===== config.mk =====
export PLATFORM = asap7
export DESIGN_NAME = rotate_sequencer_flat
export DESIGN_NICKNAME = d
export VERILOG_FILES = /design/src/rtl/rotate_sequencer_if.sv /design/src/rtl/rotate_sequencer.sv /design/src/flat_wrapper.sv
export SDC_FILE = /design/constraint.sdc
export NUM_CORES = 1
export LEC_CHECK = 0
export BUFFER_PORTS_ARGS = -buffer_cell BUFx2_ASAP7_75t_R
export CORE_ASPECT_RATIO = 0.7
export CORE_MARGIN = 1
export CORE_UTILIZATION = 50
export CORNER = BC
export CTS_BUF_LIST = BUFx8_ASAP7_75t_R
export DETAILED_ROUTE_END_ITERATION = 12
export MAX_ROUTING_LAYER = M5
export PLACE_DENSITY = 0.77
export SYNTH_ARGS = -nofsm -noshare
export SYNTH_HDL_FRONTEND = slang
export SYNTH_SLANG_ARGS = --single-unit

===== constraint.sdc =====
# times in ps, capacitances in fF
create_clock -name clk -period 203 [get_ports clk]
set_input_delay 20.3 -clock clk [delete_from_list [all_inputs] [get_ports clk]]
set_output_delay 20.3 -clock clk [all_outputs]
set_load 5 [all_outputs]

===== src/rtl/rotate_sequencer_if.sv =====
// Bus bundle between the rotate sequencer and its state memory / offset table.
// start/busy/done: start is taken only while busy is low; done pulses once as the pass ends.
interface rotate_sequencer_if #(
  parameter int W  = 64,
  parameter int AW = 5,
  parameter int OW = 6
);
  logic          start;
  logic          busy;
  logic          done;
  logic [AW-1:0] mem_rd_addr;
  logic [W-1:0]  mem_rd_data;
  logic          mem_wr_en;
  logic [AW-1:0] mem_wr_addr;
  logic [W-1:0]  mem_wr_data;
  logic [AW-1:0] off_idx;
  logic [OW-1:0] off_val;

  modport master (
    input  start, mem_rd_data, off_val,
    output busy, done, mem_rd_addr, mem_wr_en, mem_wr_addr, mem_wr_data, off_idx
  );

  modport slave (
    output start, mem_rd_data, off_val,
    input  busy, done, mem_rd_addr, mem_wr_en, mem_wr_addr, mem_wr_data, off_idx
  );
endinterface


===== src/rtl/rotate_sequencer.sv =====
// Lane-rotate pass: reads each lane, rotates it left by its table offset one bit
// per cycle, and writes it back in place; done pulses once at the end of the pass.
module rotate_sequencer #(
  parameter int W     = 64,
  parameter int LANES = 25,
  parameter int AW    = 5,
  parameter int OW    = 6
) (
  input  logic                 clk,
  input  logic                 rst,
  rotate_sequencer_if.master   bus,
  output logic [2:0]           state_dbg
);

  typedef enum logic [2:0] {
    IDLE    = 3'd0,
    READ    = 3'd1,
    CAPTURE = 3'd2,
    SHIFT   = 3'd3,
    WRITE   = 3'd4,
    DONE    = 3'd5
  } state_t;

  state_t        state, state_nxt;
  logic [AW-1:0] lane_idx;
  logic [OW-1:0] cnt;
  logic [W-1:0]  lane_reg;
  logic          last_lane;

  assign last_lane = (lane_idx == AW'(LANES - 1));

  always_ff @(posedge clk) begin
    if (rst) begin
      state    <= IDLE;
      lane_idx <= '0;
      cnt      <= '0;
      lane_reg <= '0;
    end else begin
      state <= state_nxt;
      case (state)
        IDLE:    if (bus.start) lane_idx <= '0;
        CAPTURE: begin
          lane_reg <= bus.mem_rd_data;
          cnt      <= bus.off_val;
        end
        SHIFT: begin
          lane_reg <= {lane_reg[W-2:0], lane_reg[W-1]};
          cnt      <= cnt - OW'(1);
        end
        // The index stays on the last lane after the pass; only start or rst clears it.
        WRITE:   if (!last_lane) lane_idx <= lane_idx + AW'(1);
        default: ;
      endcase
    end
  end

  always_comb begin
    state_nxt = state;
    case (state)
      IDLE:    if (bus.start) state_nxt = READ;
      READ:    state_nxt = CAPTURE;
      CAPTURE: state_nxt = (bus.off_val == '0) ? WRITE : SHIFT;
      SHIFT:   if (cnt == OW'(1)) state_nxt = WRITE;
      WRITE:   state_nxt = last_lane ? DONE : READ;
      DONE:    state_nxt = IDLE;
      default: state_nxt = IDLE;
    endcase
  end

  assign bus.busy        = (state != IDLE);
  assign bus.done        = (state == DONE);
  assign bus.mem_wr_en   = (state == WRITE);
  assign bus.mem_rd_addr = lane_idx;
  assign bus.mem_wr_addr = lane_idx;
  assign bus.off_idx     = lane_idx;
  assign bus.mem_wr_data = lane_reg;
  assign state_dbg       = state;

endmodule

===== src/flat_wrapper.sv =====
// flat-port wrapper written by rule: the top's interface ports become plain ports
module rotate_sequencer_flat 
#(
  parameter int W     = 64,
  parameter int LANES = 25,
  parameter int AW    = 5,
  parameter int OW    = 6
)
  (clk, rst, state_dbg, bus_start, bus_mem_rd_data, bus_off_val, bus_busy, bus_done, bus_mem_rd_addr, bus_mem_wr_en, bus_mem_wr_addr, bus_mem_wr_data, bus_off_idx);
  rotate_sequencer_if #(.W(W), .AW(AW), .OW(OW)) bus_i ();
  input  logic clk;
  input  logic rst;
  output logic [2:0] state_dbg;
  input wire logic [$bits(bus_i.start)-1:0] bus_start;
  input wire logic [$bits(bus_i.mem_rd_data)-1:0] bus_mem_rd_data;
  input wire logic [$bits(bus_i.off_val)-1:0] bus_off_val;
  output wire logic [$bits(bus_i.busy)-1:0] bus_busy;
  output wire logic [$bits(bus_i.done)-1:0] bus_done;
  output wire logic [$bits(bus_i.mem_rd_addr)-1:0] bus_mem_rd_addr;
  output wire logic [$bits(bus_i.mem_wr_en)-1:0] bus_mem_wr_en;
  output wire logic [$bits(bus_i.mem_wr_addr)-1:0] bus_mem_wr_addr;
  output wire logic [$bits(bus_i.mem_wr_data)-1:0] bus_mem_wr_data;
  output wire logic [$bits(bus_i.off_idx)-1:0] bus_off_idx;
  assign bus_i.start = bus_start;
  assign bus_i.mem_rd_data = bus_mem_rd_data;
  assign bus_i.off_val = bus_off_val;
  assign bus_busy = bus_i.busy;
  assign bus_done = bus_i.done;
  assign bus_mem_rd_addr = bus_i.mem_rd_addr;
  assign bus_mem_wr_en = bus_i.mem_wr_en;
  assign bus_mem_wr_addr = bus_i.mem_wr_addr;
  assign bus_mem_wr_data = bus_i.mem_wr_data;
  assign bus_off_idx = bus_i.off_idx;
  rotate_sequencer #(.W(W), .LANES(LANES), .AW(AW), .OW(OW)) u_core (.clk(clk), .rst(rst), .bus(bus_i), .state_dbg(state_dbg));
endmodule

# == After elaboration in Yosys (flattened, before gate mapping) ==
# Index checks and enable logic that the tools add are counted.
# totals
mem_count,0
ram_bits,0
out_inout_bits,85
romBits,0
in_bits,73
latchBits,0
regBits,78
elab_cells,33
# classes
mul,0
bitwise_logic,0
shift,0
n_lt_le_gt_ge,0
n_eq_ne,10
addsub,2
reduce_logical,7
mux,10
div_mod_pow,0
# op_table
cell,count
$pmux W64 S2,1
$pmux W3 S5,1
$mux W3,4
$pmux W6 S2,1
$mux W5,2
$pmux W5 S2,1
$eq A3 B2 Y1 const B,2
$eq A3 B3 Y1 const B,2
$eq A6 B1 Y1 const B,1
$logic_not A6 Y1,1
$sub A6 B1 Y6 const B,1
$add A5 B1 Y5 const B,1
$eq A5 B5 Y1 const B,1
$ne A2 B2 Y1 const B,2
$reduce_bool A2 Y1,2
$eq A3 B1 Y1 const B,1
$logic_not A3 Y1,1
$reduce_and A3 Y1,1
$reduce_bool A3 Y1,1
$ne A2 B1 Y1 const B,1
$reduce_and A2 Y1,1

# == Longest topological paths before layout ==
# depth
ltp_word,3
ltp_mapped,6
ltp_nobuf,5

# == Least setup slack after synthesis ==
# No wires, ideal clock.
# synth_timing
kind,register to register
startpoint,reg u_core.state[1] (netlist: u_core.state_dbg[1])
endpoint,reg u_core.lane_reg[10] (netlist: u_core.bus.mem_wr_data[10])
required_time_ps,189.8
setup_slack_ps,40.3
t_arrival_ps,149.5
stages_incl_launch_ff,7
synth_period_minus_slack_ps,162.7
path_buffers,2
setup_time_ps,13.2
path_cell_list,DFFHQNx1 INVx5 AND2x4 BUFx12f BUFx6f OA211x2 AOI211x1
# synth_via
elab_chain_len,2
elab_cells_between_ends,4
cone_classes,eq/ne (2); mux (1); reduce/logical (1)
# synth_rtl
element,line,rtl
start: declaration,rotate_sequencer.sv:24,"state_t state, state_nxt;"
start signal: assignment,rotate_sequencer.sv:39,state <= state_nxt;
$eq A3 B2 Y1,rotate_sequencer.sv:40,case (state)
$pmux W64 S2 / $reduce_bool A2 Y1 (equally long branches),n/a,
end signal: assignment,rotate_sequencer.sv:43,lane_reg <= bus.mem_rd_data;
end signal: assignment,rotate_sequencer.sv:47,"lane_reg <= {lane_reg[W-2:0], lane_reg[W-1]};"
end: declaration,rotate_sequencer.sv:27,logic [W-1:0] lane_reg;
# Parallel ways exist; a longest one is shown, timed or not.
# A chain may end at the register's enable or synchronous reset.

# == Worst setup path after layout ==
# layout_timing
startpoint,reg u_core.state[2] (netlist: u_core.state_dbg[2])
endpoint,out bus_mem_wr_en
# layout_via
elab_chain_len,1
# layout_rtl
element,line,rtl
$eq A3 B3 Y1,rotate_sequencer.sv:72,assign bus.mem_wr_en = (state == WRITE);
end: declaration,flat_wrapper.sv:20,output wire logic [$bits(bus_i.mem_wr_en)-1:0] bus_mem_wr_en;
# No other way between the ends.

==> impl_metrics.toml <==
[hold_path]
min_path_type = "in2reg"
hold_depth = 3

[finish]
fin_util_pct = 62.49
final_cell_mix = "158 x BUFx2, 78 x INVx1, 76 x DFFHQNx1"
area_delta_synth_final_pct = 21.93
diodes = 0
mostFrequentLayoutCell = "BUFx2"
nets = 682
drive_gt1_share_pct = 45.93
fillers = 644

[sta]
slew_headroom_pct = 61.01
worst_clock_skew_ps = 2.271
finalCritPeriodShare_pct = 95.80
fin_setup_tns_ps = 0
hold_viol_final = 0
setup_slack_ps = 8.527
fmax_ghz = 5.142
setup_viol = 0
worst_slew_pin_slew_ps = 124.8
holdWs_ps = 6.347
slew_violations = 0
rsz0062_at_grt = "no"
period_minus_slack_ps = 194.5

[synth]
synthesis.nets = 546
synth.area.top_cells = "DFFHQNx1 36%, AOI211x1 18%, OA211x2 12%"
synth-async-reset-ratio_pct = 0
yosysTopAreaCellShare_pct = 36.39
yosys_warnings = 1
syn_area_um2 = 62.50
synth.lib_cells_used.distinct = 28
syn_inst = 473
avgSynthCellArea_um2 = 0.1321
synth_top_area_cell = "DFFHQNx1"
synth-main-ff-cell = "DFFHQNx1"
yosysSeqAreaShare_pct = 36.39
ys_ff_latch = 78

[grt]
grt_max_degree = 69
overflow = 0
grt_first_pass_wirelength_um = 2106
grt_pass1_vias = 4757
grt_use_total_pct = 11.94

[detailed_routing]
vias = 4819
dr.first_iter.drc_count = 115
drcViolationCount = 0
via_per_inst = 7.066
wl_um = 1328
wl_per_cell_um = 1.947
drtPass1Iterations = 4
antenna_left = 0

[outcome]
status = "finished clean"

[flow_run]
maxCapViolations = 0

[power]
powerDensity_nw_per_um2 = 44740
irDropWorstVdd_uv = 11530
leakage_uw = 0.04418

[floorplan]
die-area_um2 = 174.4
die_width_um = 15.36
die_y_um = 11.35
io_pins = 158
fp-row-count = 34
fp.coreArea_um2 = 121.9
start_util_pct = 51.26

[cts]
cts_sinks = 78
cts_tree = "built"
cts.clk_slew.worst_paths_ps = 12
clockRootBuffer = "BUFx8"
post-cts-setup-buffers = 0
clockBufferDepth = 2
clk-insertion-delay-late_ps = 40
htree_num_levels = 3
cts_made_buffers = 9

[place]
port_buffers = 157
post-place-ws_ps = 27.53
post-dp-hpwl_um = 979
gp_congestion = 0.6235

[worst_setup_path]
criticalPathCategory = "reg2out"
cp.required_ps = 183
cp_max_fo = 7
cp-end-kind = "output port"
critPathLaunchType = "register"
arrival_ps = 174
r2r_cells = 4
[repair_timing]
action / in CTS / in global routing
endpoints found under the hold margin: 1 / 0
endpoints found under the setup margin: 0 / 1
resized for setup: 0 / 1
hold buffers: 1 / 0
[stage by stage]
stage / cell area (um2) / power, uW / std cells
5_1_grt: 76.21 / 3513 / 682
2_1_floorplan: 62.50 / 2585 / 473
3_5_place_dp: 73.77 / 2945 / 665
3_3_place_gp: 73.77 / 2929 / 665
4_1_cts: 76.20 / 3420 / 682
6_report: 76.21 / 3410 / 682
[synthesized netlist by cell type (all sizes together), types with 3 or more instances]
cell,number
AND2,5
AND3,9
AND4,9
AO21,5
AO22,3
AO221,3
AO32,3
AOI211,66
BUF,48
DFFHQN,78
INV,81
NAND2,69
OA21,13
OA211,66
OAI21,4
OR3,3
[critical path: stages (launching register included)]
cell	delay, ps
DFFHQNx2	51
BUFx3	23
INVx4	10
NAND2x2	14
INVx2	11
BUFx2	22
[cells by family after synthesis]
logic type / Yosys count / synth area share, %
and+or+nand+nor: 101 / 14.77
AOI/OAI and AO/OA: 165 / 36.62
DFF: 78 / 36.39
buffers and inverters: 129 / 12.22
[sequential cells by signal (all words and copies together), names as in the netlist]
signal                  cells
u_core.state_dbg            3
u_core.bus.mem_wr_data     64
u_core.bus.mem_rd_addr      5
u_core.cnt                  6
[power by group]
group          internal, uW  leakage [uW]  total, uW  switching [uW]
combinational           706        0.0294       1730            1020
sequential              987        0.0128       1200             214
clock                   273       0.00197        481             208
[worst paths after layout]
| check | endpoint | from | slack [ps] |
|---|---|---|---|
| max | bus_mem_wr_en | u_core.state_dbg[2] | 9 |
| max reg2reg | u_core.bus.mem_wr_data[51] | u_core.state_dbg[1] | 13 |
| min reg2reg | u_core.bus.mem_wr_data[5] | u_core.bus.mem_wr_data[5] | 43 |
| min | u_core.cnt[0] | rst | 6 |
[area by class of cell]
| class | count | area (um2) | area share, % |
|---|---|---|---|
| Multi-Input combinational cell | 266 | 32.12 | 42.15 |
| Sequential cell | 78 | 22.79 | 29.90 |
| Timing Repair Buffer | 173 | 13.30 | 17.45 |
| Inverter | 81 | 3.674 | 4.821 |
| Clock buffer | 12 | 2.100 | 2.755 |
| Tap cell | 68 | 1.983 | 2.602 |
| Clock inverter | 4 | 0.2479 | 0.3252 |
[layer usage]
metal | vias to the layer above | wire [um] | share of wire (%) | GRT usage (%)
M4 | 83 | 148 | 11 | 3.150
M6 | 0 | 0 | 0 | -
M3 | 318 | 573 | 43 | 16.81
M5 | 0 | 69 | 5.2 | 3.071
M7 | - | 0 | 0 | -
M1 | 1911 | - | - | -
M2 | 2507 | 535 | 40 | 21.98
Power figures use the tool's default switching activity.
